### src/rtl/axi_portal_pkg.sv
// Shared types and constants for the portal AXI master.
package axi_portal_pkg;

    typedef enum logic [2:0] {
        StIdle,
        StRaddr,
        StRdata,
        StWaddr,
        StWdata,
        StWresp,
        StTout
    } axi_master_state_t;

    localparam logic [1:0]  AXI_RESP_OKAY    = 2'd0;
    localparam logic [1:0]  AXI_RESP_SLVERR  = 2'd2;
    localparam logic [31:0] AXI_TIMEOUT_DATA = 32'hDEAD_BEEF;

endpackage

### src/rtl/axi_watchdog.sv
// Stall counter: counts enabled cycles without a transfer and flags expiry at LIMIT.
module axi_watchdog #(
    parameter int unsigned LIMIT = 1024
) (
    input  logic CLK,
    input  logic nRST,
    input  logic en_i,
    input  logic clr_i,
    output logic expire_o
);

    logic [15:0] cnt_q, cnt_d;

    assign expire_o = en_i && (cnt_q == 16'(LIMIT));

    always_comb begin
        cnt_d = cnt_q;
        if (!en_i || clr_i) begin
            cnt_d = '0;
        end else if (!expire_o) begin
            cnt_d = cnt_q + 16'd1;
        end
    end

    always_ff @(posedge CLK) begin
        if (!nRST) begin
            cnt_q <= '0;
        end else begin
            cnt_q <= cnt_d;
        end
    end

endmodule

### src/rtl/axi_portal_master.sv
// Request-pipe to AXI3 master bridge, one transaction outstanding.
// Optional watchdog and idle drain enabled by AXI_MASTER_TIMEOUT_EN.
module axi_portal_master
    import axi_portal_pkg::*;
#(
    parameter int unsigned ADDR_WIDTH     = 32,
    parameter int unsigned DATA_WIDTH     = 32,
    parameter int unsigned ID_WIDTH       = 12,
    parameter int unsigned TIMEOUT_CYCLES = 1024
) (
    input  logic                  CLK,
    input  logic                  nRST,
    input  logic                  req_valid_i,
    output logic                  req_ready_o,
    input  logic                  req_write_i,
    input  logic [ADDR_WIDTH-1:0] req_addr_i,
    input  logic [3:0]            req_len_i,
    input  logic                  wdata_valid_i,
    output logic                  wdata_ready_o,
    input  logic [DATA_WIDTH-1:0] wdata_i,
    output logic                  rsp_valid_o,
    input  logic                  rsp_ready_i,
    output logic [DATA_WIDTH-1:0] rsp_data_o,
    output logic                  rsp_last_o,
    output logic                  rsp_write_o,
    output logic                  rsp_err_o,
    output logic                  ar_valid_o,
    input  logic                  ar_ready_i,
    output logic [ADDR_WIDTH-1:0] ar_addr_o,
    output logic [ID_WIDTH-1:0]   ar_id_o,
    output logic [3:0]            ar_len_o,
    output logic                  aw_valid_o,
    input  logic                  aw_ready_i,
    output logic [ADDR_WIDTH-1:0] aw_addr_o,
    output logic [ID_WIDTH-1:0]   aw_id_o,
    output logic [3:0]            aw_len_o,
    output logic                  w_valid_o,
    input  logic                  w_ready_i,
    output logic [DATA_WIDTH-1:0] w_data_o,
    output logic [ID_WIDTH-1:0]   w_id_o,
    output logic                  w_last_o,
    input  logic                  r_valid_i,
    output logic                  r_ready_o,
    input  logic [DATA_WIDTH-1:0] r_data_i,
    input  logic [ID_WIDTH-1:0]   r_id_i,
    input  logic                  r_last_i,
    input  logic [1:0]            r_resp_i,
    input  logic                  b_valid_i,
    output logic                  b_ready_o,
    input  logic [ID_WIDTH-1:0]   b_id_i,
    input  logic [1:0]            b_resp_i
);

    axi_master_state_t     state_q, state_d;
    logic [ADDR_WIDTH-1:0] addr_q, addr_d;
    logic [3:0]            len_q, len_d;
    logic [3:0]            beat_q, beat_d;
    logic [ID_WIDTH-1:0]   tid_q, tid_d;
    // Holds req_ready low for the first cycle after reset release.
    logic                  init_q;

    logic last_beat, hs_r, hs_w, hs_b, tout_expire, drain;

    assign last_beat = (beat_q == len_q);
    assign hs_r = (state_q == StRdata) && r_valid_i && rsp_ready_i;
    assign hs_w = (state_q == StWdata) && wdata_valid_i && w_ready_i;
    assign hs_b = (state_q == StWresp) && b_valid_i && rsp_ready_i;

`ifdef AXI_MASTER_TIMEOUT_EN
    axi_watchdog #(
        .LIMIT(TIMEOUT_CYCLES)
    ) u_watchdog (
        .CLK     (CLK),
        .nRST    (nRST),
        .en_i    ((state_q == StRdata) || (state_q == StWdata) || (state_q == StWresp)),
        .clr_i   (hs_r || hs_w || hs_b),
        .expire_o(tout_expire)
    );
    assign drain = 1'b1;
`else
    assign tout_expire = 1'b0;
    assign drain       = 1'b0;
`endif

    always_comb begin
        state_d       = state_q;
        addr_d        = addr_q;
        len_d         = len_q;
        beat_d        = beat_q;
        tid_d         = tid_q;
        req_ready_o   = 1'b0;
        wdata_ready_o = 1'b0;
        rsp_valid_o   = 1'b0;
        rsp_data_o    = '0;
        rsp_last_o    = 1'b0;
        rsp_write_o   = 1'b0;
        rsp_err_o     = 1'b0;
        ar_valid_o    = 1'b0;
        aw_valid_o    = 1'b0;
        w_valid_o     = 1'b0;
        w_data_o      = '0;
        w_last_o      = 1'b0;
        r_ready_o     = 1'b0;
        b_ready_o     = 1'b0;

        unique case (state_q)
            StIdle: begin
                req_ready_o = init_q;
                r_ready_o   = drain && init_q;
                b_ready_o   = drain && init_q;
                if (req_valid_i && init_q) begin
                    addr_d  = req_addr_i;
                    len_d   = req_len_i;
                    tid_d   = tid_q + ID_WIDTH'(1);
                    state_d = req_write_i ? StWaddr : StRaddr;
                end
            end
            StRaddr: begin
                ar_valid_o = 1'b1;
                if (ar_ready_i) begin
                    beat_d  = '0;
                    state_d = StRdata;
                end
            end
            StRdata: begin
                r_ready_o   = rsp_ready_i;
                rsp_valid_o = r_valid_i;
                rsp_data_o  = r_data_i;
                rsp_last_o  = last_beat;
                rsp_err_o   = (r_resp_i != AXI_RESP_OKAY) || (r_id_i != tid_q)
                              || (r_last_i != last_beat);
                if (hs_r) begin
                    beat_d = beat_q + 4'd1;
                    if (last_beat) state_d = StIdle;
                end else if (tout_expire) begin
                    state_d = StTout;
                end
            end
            StWaddr: begin
                aw_valid_o = 1'b1;
                if (aw_ready_i) begin
                    beat_d  = '0;
                    state_d = StWdata;
                end
            end
            StWdata: begin
                w_valid_o     = wdata_valid_i;
                wdata_ready_o = w_ready_i;
                w_data_o      = wdata_i;
                w_last_o      = last_beat;
                if (hs_w) begin
                    beat_d = beat_q + 4'd1;
                    if (last_beat) state_d = StWresp;
                end else if (tout_expire) begin
                    state_d = StTout;
                end
            end
            StWresp: begin
                b_ready_o   = rsp_ready_i;
                rsp_valid_o = b_valid_i;
                rsp_write_o = 1'b1;
                rsp_last_o  = 1'b1;
                rsp_err_o   = (b_resp_i != AXI_RESP_OKAY) || (b_id_i != tid_q);
                if (hs_b) begin
                    state_d = StIdle;
                end else if (tout_expire) begin
                    state_d = StTout;
                end
            end
            StTout: begin
                rsp_valid_o = 1'b1;
                rsp_data_o  = DATA_WIDTH'(AXI_TIMEOUT_DATA);
                rsp_last_o  = 1'b1;
                rsp_err_o   = 1'b1;
                if (rsp_ready_i) state_d = StIdle;
            end
            default: state_d = StIdle;
        endcase
    end

    // Address channels are driven straight from the latched request registers.
    assign ar_addr_o = addr_q;
    assign ar_len_o  = len_q;
    assign ar_id_o   = tid_q;
    assign aw_addr_o = addr_q;
    assign aw_len_o  = len_q;
    assign aw_id_o   = tid_q;
    assign w_id_o    = tid_q;

    always_ff @(posedge CLK) begin
        if (!nRST) begin
            state_q <= StIdle;
            addr_q  <= '0;
            len_q   <= '0;
            beat_q  <= '0;
            tid_q   <= '0;
            init_q  <= 1'b0;
        end else begin
            state_q <= state_d;
            addr_q  <= addr_d;
            len_q   <= len_d;
            beat_q  <= beat_d;
            tid_q   <= tid_d;
            init_q  <= 1'b1;
        end
    end

endmodule

### config.mk
export PLATFORM = asap7
export DESIGN_NAME = axi_portal_master
export DESIGN_NICKNAME = d
export VERILOG_FILES = /design/src/rtl/axi_portal_pkg.sv /design/src/rtl/axi_watchdog.sv /design/src/rtl/axi_portal_master.sv
export SDC_FILE = /design/constraint.sdc
export NUM_CORES = 1
export LEC_CHECK = 0
export ABC_CLOCK_PERIOD_IN_PS = 740
export BUFFER_PORTS_ARGS = -buffer_cell BUFx2_ASAP7_75t_R
export CELL_PAD_IN_SITES_DETAIL_PLACEMENT = 1
export CELL_PAD_IN_SITES_GLOBAL_PLACEMENT = 1
export CORE_ASPECT_RATIO = 1.25
export CORE_MARGIN = 1
export CORE_UTILIZATION = 32
export CORNER = TC
export CTS_BUF_LIST = BUFx16f_ASAP7_75t_R
export DETAILED_ROUTE_END_ITERATION = 10
export PLACE_DENSITY = 0.9
export SLEW_MARGIN = 10
export SYNTH_ARGS = -nofsm -noshare
export SYNTH_HDL_FRONTEND = slang
export SYNTH_SLANG_ARGS = --single-unit
### constraint.sdc
# times in ps, capacitances in fF
create_clock -name CLK -period 740 [get_ports CLK]
set_input_delay 148 -clock CLK [delete_from_list [all_inputs] [get_ports CLK]]
set_output_delay 148 -clock CLK [all_outputs]
set_load 0.5 [all_outputs]
==> reports/metrics.cfg, run 1 <==
[clock_network]
hold_buffers = 0
clk_pin_slew_ps = 13
clockBufferDepth = 2
cts_tree = built
htreeDepth = 2
post_cts_resized = 0
clock_latency_ps = 42
cts-root-buf = BUFx16f
clock-sinks = 56
cts_setup_buffers = 0
numCtsBuffers = 5

[critical_path]
critical_path_arrival_ps = 373
required_ps = 592
r2r_cells = 5
critical_path_class = flip-flop to output port
startpoint_type = flip-flop
end_kind = output port
cp_max_fo = 29

[timing]
period_needed_ps = 521
max_slew_margin = 0.322
fin_skew_ps = 2.63
setup_viol = 0
layout_setup_ws_ps = 219
hold_viol = 0
rsz0062_at_grt = no
finalSetupTns_ps = 0
timing.final.crit_share = 0.704
holdWs_ps = 76.3
tightest_slew_ps = 217
maxSlewViolCount = 0
max_freq_mhz = 1920

[synthesis]
ys_warn_count = 1
yosysUniqueCellTypes = 28
synth_cells = 488
syn-num-nets = 628
synth_area_per_cell_um2 = 0.112
yosys_register_bits = 56
netlist_area_um2 = 54.8
yosysSeqAreaShare = 0.298

[finish]
area_delta_synth_final_pct = 39.4
fin_cells = 831
final_common_cell = BUFx2
fin_nets = 864
final_cell_mix = BUFx2 (323), INVx1 (61), AND2x2 (56), DFFHQNx1 (56), AO21x1 (47)
fillCellCount = 1242
drive_gt1_frac = 0.680
antennaDiodeCount = 0

[floorplanning]
dieHeight_um = 16.6
io_pins = 324
chipWidth_um = 13.7
rows = 53
initial_core_util = 0.329
dieArea_um2 = 228
coreArea_um2 = 167

[power_and_ir_drop]
powerDensity_nw_per_um2 = 5370
p_leak_uw = 0.0801
total_power_uw = 411
ir_drop_mv = 1.81

[detailed_routing]
routed_via_density = 6.17
drtIter0Drc = 73
wl_per_cell_um = 2.16
ant_nets = 0
drt_wl_total_um = 1800
via_count = 5129
drt_first_pass_iters = 3
drcViolationCount = 0

[placement]
dp.final_hpwl_um = 1500
dp_cells = 823
post-place-ws_ps = 227
gp_congestion = 0.609
portBuffers = 323

[global_route]
gr-total-overflow = 0
grtUsageTotal = 0.0922
grt_max_degree = 54
grt_pass1_wl_um = 2720
first_global_vias = 5109

[worst_hold_path]
worstHoldPathCells = 2
worstHoldPathType = flip-flop to flip-flop

[job]
cap_violations = 0

[status]
outcome = finished, final reports clean

[flip-flops by register name (all words and copies together) (netlist names)]
register / flops
beat_q: 4
ar_addr_o: 32
ar_id_o: 12
state_q: 3
init_q: 1
ar_len_o: 4
[synthesized netlist by cell type (all sizes together)]
master	n	area, µm²
OR4	5	0.510
AND4	4	0.408
NAND2	6	0.525
OA31	1	0.219
XNOR2	27	4.34
AO21	47	4.11
OA21	29	2.96
AND3	17	1.50
BUF	97	7.19
AO22	2	0.262
AND2	56	4.90
XOR2	1	0.160
OR5	6	0.700
OR3	9	0.787
DFFHQN	56	16.3
AO221	2	0.292
OR2	5	0.437
OAI21	6	0.700
INV	61	2.67
OAI22	2	0.292
NOR2	8	0.700
AOI21	1	0.117
AO222	1	0.175
OA211	39	4.55
[logic make-up after synthesis]
group | share of synthesized area
AND/OR/NAND/NOR | 0.191
buffers and inverters | 0.180
AO/OA/AOI/OAI | 0.249
flip-flops | 0.298
XOR/XNOR | 0.0822
[through the flow]
stage | instance area, µm² | utilization
final | 76.4 | 0.458
after global routing | 76.4 | 0.458
after CTS | 76.4 | 0.458
after detailed placement | 74.5 | 0.447
after global placement | 74.5 | 0.447
after floorplan | 54.8 | -
[layer usage]
layer / vias to the layer above / routed length (µm) / global-route usage
M1: 2018 / - / -
M2: 2530 / 641 / 0.187
M3: 412 / 767 / 0.172
M4: 169 / 230 / 0.0505
M5: 0 / 158 / 0.0462
M6: 0 / 0 / 0
M7: - / 0 / 0
[worst max-delay path, cell delays in order, from the launching register on]
cell,delay [ps]
DFFHQNx1,93
INVx1,38
AND2x2,64
AO21x1,37
OR5x1,49
AO22x1,28
BUFx2,20
[area by class of cell]
cell class                 count  area (µm²)  area share
sequential                    56        16.3       0.214
tap                          106        3.09      0.0404
timing repair buffer         326        23.8       0.312
multi-input combinational    274        28.6       0.375
clock buffer                   5        1.60      0.0210
inverter                      61        2.67      0.0349
clock inverter                 3       0.277     0.00362
[worst paths after layout]
check	start	endpoint	slack (ps)
hold / removal	beat_q[3]	beat_q[3]	76
hold reg to reg	beat_q[3]	beat_q[3]	76
setup / recovery	state_q[1]	rsp_err_o	219
setup reg to reg	state_q[1]	ar_addr_o[15]	314
[where the power goes]
part           internal [µW]  switching, µW  leakage [µW]
combinational            112           85.8        0.0647
clock                   49.1           35.8       0.00289
sequential               117           11.2        0.0125
No activity file was read; power rests on OpenSTA's default activity.
==> run 2, diff against run 1 <==
--- a/config.mk
+++ b/config.mk
@@ -5,17 +5,18 @@
 export SDC_FILE = /design/constraint.sdc
 export NUM_CORES = 1
 export LEC_CHECK = 0
-export ABC_CLOCK_PERIOD_IN_PS = 740
+export ABC_AREA = 1
+export ABC_CLOCK_PERIOD_IN_PS = 505
 export BUFFER_PORTS_ARGS = -buffer_cell BUFx2_ASAP7_75t_R
 export CELL_PAD_IN_SITES_DETAIL_PLACEMENT = 1
 export CELL_PAD_IN_SITES_GLOBAL_PLACEMENT = 1
 export CORE_ASPECT_RATIO = 1.25
 export CORE_MARGIN = 1
-export CORE_UTILIZATION = 32
+export CORE_UTILIZATION = 31
 export CORNER = TC
 export CTS_BUF_LIST = BUFx16f_ASAP7_75t_R
 export DETAILED_ROUTE_END_ITERATION = 10
-export PLACE_DENSITY = 0.9
+export PLACE_DENSITY = 0.85
 export SLEW_MARGIN = 10
 export SYNTH_ARGS = -nofsm -noshare
 export SYNTH_HDL_FRONTEND = slang
==> constraint.sdc (replaced) <==
# times in ps, capacitances in fF
create_clock -name CLK -period 505 [get_ports CLK]
set_input_delay 101 -clock CLK [delete_from_list [all_inputs] [get_ports CLK]]
set_output_delay 101 -clock CLK [all_outputs]
set_load 0.5 [all_outputs]
==> reports/metrics.cfg, run 2 <==
[timing]
finalSetupTns_ps = 0  ; unchanged
setup_viol = 0  ; unchanged
max_slew_margin = 0.596  ; was 0.322
maxSlewViolCount = 0  ; unchanged
hold_viol = 0  ; unchanged
max_freq_mhz = 2390
holdWs_ps = 64.0  ; was 76.3 ps
rsz0062_at_grt = no  ; unchanged
period_needed_ps = 418
fin_skew_ps = 3.58  ; was 2.63 ps
timing.final.crit_share = 0.828
tightest_slew_ps = 129  ; was 217 ps

[clock_network]
htreeDepth = 2  ; unchanged
cts-root-buf = BUFx16f  ; unchanged
cts_tree = built  ; unchanged
post_cts_resized = 0  ; unchanged
cts_setup_buffers = 0  ; unchanged
clock_latency_ps = 43  ; was 42 ps
numCtsBuffers = 5  ; unchanged
clk_pin_slew_ps = 15  ; was 13 ps
clock-sinks = 56  ; unchanged
hold_buffers = 0  ; unchanged
clockBufferDepth = 2  ; unchanged

[finish]
area_delta_synth_final_pct = 36.9  ; was 39.4%
final_cell_mix = BUFx2 (323), OA21x2 (77), INVx1 (65)  ; was BUFx2 (323), INVx1 (61), AND2x2 (56), DFFHQNx1 (56), AO21x1 (47)
final_common_cell = BUFx2  ; unchanged
antennaDiodeCount = 0  ; unchanged
drive_gt1_frac = 0.646  ; was 0.680
largest_reg_flops = 32  ; unchanged
final_area_um2 = 82.9  ; was 76.4 µm²
fin_nets = 914  ; was 864

[synthesis]
netlist_area_um2 = 60.6  ; was 54.8 µm²
yosysUniqueCellTypes = 39  ; was 28
synth_area_per_cell_um2 = 0.114  ; was 0.112 µm²
yosys-top-cells-count = BUFx2 (83), OA21x2 (77), INVx1 (65)  ; was BUFx2 (95), INVx1 (61), AND2x2 (56), DFFHQNx1 (56), AO21x1 (47)
yosys_most_used_dff = DFFHQNx1  ; unchanged
syn-num-nets = 672  ; was 628
yosys_register_bits = 56  ; unchanged
synth_cells = 532  ; was 488
synth.most_common_cell = BUFx2  ; unchanged
async_flop_share = 0  ; unchanged
synth_area_leaders = DFFHQNx1 (27%), OA21x2 (13%), BUFx2 (10%), AND2x2 (5.8%), AO21x1 (5.2%)  ; was DFFHQNx1 (30%), BUFx2 (13%), AND2x2 (8.9%), OA211x2 (8.3%), XNOR2x2 (7.6%)
ys_warn_count = 1  ; unchanged
yosys.area.top_type_share = 0.270  ; was 0.298
yosysSeqAreaShare = 0.270  ; was 0.298
yosysTopAreaCell = DFFHQNx1  ; unchanged

[floorplanning]
chipWidth_um = 14.5  ; was 13.7 µm
rows = 57  ; was 53
initial_core_util = 0.315  ; was 0.329
coreArea_um2 = 192  ; was 167 µm²
dieHeight_um = 17.6  ; was 16.6 µm
dieArea_um2 = 256  ; was 228 µm²
io_pins = 324  ; unchanged

[critical_path]
critical_path_class = flip-flop to output port  ; unchanged
r2r-start = state_q[1]  ; unchanged
crit_path_cell_trace = NAND2x2 > NOR2x2 > AND2x2 > BUFx2  ; was INVx1 > AND2x2 > AO21x1 > OR5x1 > AO22x1 > BUFx2
critical_path_arrival_ps = 317  ; was 373 ps
r2r_cells = 8  ; was 5
cpPeakStageDelay_ps = 99  ; was 93 ps
startpoint_type = flip-flop  ; unchanged
crit_start = state_q[1]  ; unchanged
cp_max_fo = 38  ; was 29
ff2ff_setup_slack_ps = 167  ; was 314 ps
required_ps = 404  ; was 592 ps
end_kind = output port  ; unchanged
crit-reg2reg-capture = state_q[2]  ; was ar_addr_o[15]
slowest_stage = DFFHQNx1  ; unchanged
endpoint = w_data_o[20]  ; was rsp_err_o

[global_route]
grtUsageTotal = 0.0815  ; was 0.0922
gr-total-overflow = 0  ; unchanged
grt_max_degree = 39  ; was 54
first_global_vias = 5291  ; was 5109
grt_pass1_wl_um = 2690  ; was 2720 µm

[detailed_routing]
maxUsedRoutingLayer = M6  ; was M5
drt_first_pass_iters = 4  ; was 3
drt_wl_total_um = 1800  ; about the same
drcViolationCount = 0  ; unchanged
m4_length_um = 237  ; was 230 µm
wl_m2_um = 670  ; was 641 µm
via_count = 5335  ; was 5129
drtIter0Drc = 97  ; was 73
routed_via_density = 6.00  ; was 6.17
ant_nets = 0  ; unchanged
m3WireLength_um = 755  ; was 767 µm
wl_per_cell_um = 2.02  ; was 2.16 µm

[placement]
portBuffers = 323  ; unchanged
dp.final_hpwl_um = 1540  ; was 1500 µm
placed_area_um2 = 80.6  ; was 74.5 µm²
gp_congestion = 0.572  ; was 0.609

[power_and_ir_drop]
p_sw_frac = 0.343  ; was 0.323
intPower_uw = 420  ; was 278 µW
p_leak_uw = 0.0856  ; was 0.0801 µW
power.share.clock = 0.230  ; was 0.207
powerDensity_nw_per_um2 = 7710  ; was 5370 nW/µm²
seqPwrFrac = 0.296  ; was 0.311
ir_drop_mv = 2.49  ; was 1.81 mV
switchingPower_uw = 219  ; was 133 µW
p_comb_frac = 0.473  ; was 0.482

[status]
outcome = finished, final reports clean  ; unchanged

[worst_hold_path]
hold_start = ar_id_o[9]  ; was beat_q[3]
worstHoldPathType = flip-flop to flip-flop  ; unchanged

[job]
cap_violations = 0  ; unchanged

## run 2: changes by cell type after synthesis, moves of 7 or more
cell / delta
AND2x2: -16
AO21x1: -11
BUFx2: -12
BUFx3: +7
NAND2x1: +16
NOR2x1: +18
NOR2x2: +9
OA211x2: -37
OA21x2: +48
XNOR2x2: -21
XOR2x2: +10
## run 2: how the worst min path moves through the flow
| stage | end | cells past startpoint | slack (ps) |
|---|---|---|---|
| floorplan | ar_id_o[9] | 1 | 61 |
| global placement | ar_id_o[9] | 1 | 64 |
| detailed placement | ar_id_o[9] | 1 | 64 |
| CTS | ar_id_o[9] | 1 | 64 |
| global route | ar_id_o[9] | 1 | 65 |
| finish | ar_id_o[9] | 1 | 64 |
## run 2: per-stage QoR
stage	instances	worst slack [ps]	utilization	power (µW)
floorplan	532	198	-	421
global placement	881	142	0.420	496
detailed placement	881	137	0.420	499
CTS	889	89.6	0.432	646
global route	889	74.7	0.432	662
finish	889	86.8	0.432	639
## run 2: cells by family after synthesis
logic type	share of synthesized area
compound gates	0.263
xor+xnor	0.0453
buf+inv	0.178
flops	0.270
simple gates	0.244
## run 2: critical path: cells and delay by family, from the launching register on
kind | cells | cell delay, ps
and+or+nand+nor | 3 | 146
DFF | 1 | 99
buffers and inverters | 1 | 19
## run 2: power groups by stage
| stage | Combinational [µW] | Sequential (µW) | Clock (µW) |
|---|---|---|---|
| 2_1_floorplan | 240 | 182 | 0 |
| 3_5_place_dp | 306 | 194 | 0 |
| 5_1_grt | 319 | 190 | 152 |
| 6_report | 302 | 189 | 147 |
| 3_3_place_gp | 303 | 193 | 0 |
| 4_1_cts | 307 | 190 | 149 |
## run 2: layer usage
| metal | vias up | global-route usage |
|---|---|---|
| M7 | - | 0 |
| M1 | 2123 | - |
| M5 | 2 | 0.0358 |
| M3 | 389 | 0.151 |
| M6 | 0 | 0 |
| M4 | 140 | 0.0474 |
| M2 | 2681 | 0.168 |
## run 2: final cells by class
| class | instances | area [µm²] |
|---|---|---|
| fill | 1353 | 109 |
| multi-input combinational | 309 | 33.5 |
| timing repair buffer | 329 | 24.1 |
| sequential | 56 | 16.3 |
| inverter | 73 | 3.40 |
| tap | 114 | 3.32 |
| clock buffer | 7 | 2.25 |
| clock inverter | 1 | 0.0583 |
==> run 3, diff against run 2 <==
--- a/config.mk
+++ b/config.mk
@@ -6,7 +6,7 @@
 export NUM_CORES = 1
 export LEC_CHECK = 0
 export ABC_AREA = 1
-export ABC_CLOCK_PERIOD_IN_PS = 505
+export ABC_CLOCK_PERIOD_IN_PS = 408
 export BUFFER_PORTS_ARGS = -buffer_cell BUFx2_ASAP7_75t_R
 export CELL_PAD_IN_SITES_DETAIL_PLACEMENT = 1
 export CELL_PAD_IN_SITES_GLOBAL_PLACEMENT = 1
==> constraint.sdc (replaced) <==
# times in ps, capacitances in fF
create_clock -name CLK -period 408 [get_ports CLK]
set_input_delay 81.6 -clock CLK [delete_from_list [all_inputs] [get_ports CLK]]
set_output_delay 81.6 -clock CLK [all_outputs]
set_load 0.5 [all_outputs]
==> reports/metrics.cfg, run 3 (synthesized netlist as in run 2, its figures left out) <==
[critical_path]
critical_path_class = flip-flop to output port  ; unchanged
cp_max_fo = 38  ; unchanged
critical_path_arrival_ps = 312  ; was 317 ps
end_kind = output port  ; unchanged
startpoint_type = flip-flop  ; unchanged
required_ps = 326  ; was 404 ps

[timing]
setup_viol = 0  ; unchanged
maxSlewViolCount = 0  ; unchanged
timing.final.crit_share = 0.965
finalSetupTns_ps = 0  ; unchanged
period_needed_ps = 394
hold_viol = 0  ; unchanged
rsz0062_at_grt = no  ; unchanged
max_freq_mhz = 2540
fin_skew_ps = 2.27  ; was 3.58 ps
max_slew_margin = 0.607  ; was 0.596
tightest_slew_ps = 126  ; was 129 ps

[placement]
gp_congestion = 0.565  ; was 0.572
placed_area_um2 = 80.6  ; unchanged
portBuffers = 323  ; unchanged
dp.final_hpwl_um = 1550  ; was 1540 µm

[clock_network]
clock-sinks = 56  ; unchanged
clk_pin_slew_ps = 18  ; was 15 ps
post_cts_resized = 0  ; unchanged
clock_latency_ps = 42  ; was 43 ps
cts-root-buf = BUFx16f  ; unchanged
hold_buffers = 0  ; unchanged
htreeDepth = 2  ; unchanged
cts_setup_buffers = 0  ; unchanged
clockBufferDepth = 2  ; unchanged
numCtsBuffers = 5  ; unchanged
cts_tree = built  ; unchanged

[detailed_routing]
routed_via_density = 5.88  ; was 6.00
wl_m2_um = 659  ; was 670 µm
ant_nets = 0  ; unchanged
drt_wl_total_um = 1810  ; was 1800 µm
m4_length_um = 246  ; was 237 µm
via_count = 5228  ; was 5335
drtIter0Drc = 53  ; was 97
drcViolationCount = 0  ; unchanged
drt_first_pass_iters = 4  ; unchanged
m3WireLength_um = 776  ; was 755 µm
wl_per_cell_um = 2.03  ; was 2.02 µm

[finish]
final_common_cell = BUFx2  ; unchanged
drive_gt1_frac = 0.646  ; unchanged
final_cell_mix = BUFx2 (323), OA21x2 (77), INVx1 (65)  ; unchanged
antennaDiodeCount = 0  ; unchanged
area_delta_synth_final_pct = 36.6  ; was 36.9%
largest_reg_flops = 32  ; unchanged
final_area_um2 = 82.7  ; was 82.9 µm²
fin_nets = 914  ; unchanged

[floorplanning]
chipWidth_um = 14.5  ; unchanged
io_pins = 324  ; unchanged
initial_core_util = 0.315  ; unchanged
dieHeight_um = 17.6  ; unchanged
coreArea_um2 = 192  ; unchanged
rows = 57  ; unchanged
dieArea_um2 = 256  ; unchanged

[worst_hold_path]
worstHoldPathType = input pin to flip-flop  ; was flip-flop to flip-flop

[global_route]
gr-total-overflow = 0  ; unchanged
first_global_vias = 5318  ; was 5291
grt_max_degree = 47  ; was 39
grt_pass1_wl_um = 2720  ; was 2690 µm
grtUsageTotal = 0.0827  ; was 0.0815

[power_and_ir_drop]
ir_drop_mv = 3.23  ; was 2.49 mV
p_leak_uw = 0.0852  ; was 0.0856 µW
powerDensity_nw_per_um2 = 9420  ; was 7710 nW/µm²

[status]
outcome = finished, final reports clean  ; unchanged

[job]
cap_violations = 0  ; unchanged

run 3: critical path: stages, from the launching register on:
cell and delay [ps]:
DFFHQNx1 97, NAND2x2 45, NOR2x2 60, AND2x2 43, BUFx2 19
run 3: routing by layer:
metal / vias up / share of wire / track usage
M7: - / 0 / 0
M6: 0 / 0 / 0
M5: 0 / 0.068 / 0.0329
M4: 133 / 0.14 / 0.0502
M3: 375 / 0.43 / 0.156
M2: 2597 / 0.37 / 0.168
M1: 2123 / - / -
run 3: stage by stage:
step	hold slack [ps]	instances	setup slack, ps	total power, µW	util
2_1_floorplan	60.6	532	123	522	-
4_1_cts	60.9	889	13.0	788	0.431
3_3_place_gp	63.5	881	65.4	615	0.420
3_5_place_dp	63.8	881	60.7	619	0.420
6_report	59.8	889	14.5	779	0.431
5_1_grt	58.5	889	1.94	809	0.431
run 3: worst paths after layout:
check / startpoint / to / slack, ps / cells past startpoint
worst max register to register: state_q[1] / state_q[2] / 73 / 8
worst min register to register: ar_id_o[9] / ar_id_o[9] / 64 / 1
worst max-delay path: state_q[1] / w_data_o[2] / 14 / 4
worst min-delay path: req_addr_i[31] / ar_addr_o[31] / 60 / 2
run 3: area by class of cell:
cell class / instances / area (µm²)
Clock buffer: 6 / 1.92
Clock inverter: 2 / 0.190
Fill cell: 1374 / 109
Inverter: 73 / 3.40
Multi-Input combinational cell: 309 / 33.5
Sequential cell: 56 / 16.3
Tap cell: 114 / 3.32
Timing Repair Buffer: 329 / 24.1
run 3: where the power goes:
| part | total (µW) | switching (µW) | internal [µW] |
|---|---|---|---|
| Sequential | 233 | 22.6 | 211 |
| Clock | 170 | 65.9 | 105 |
| Combinational | 375 | 185 | 190 |
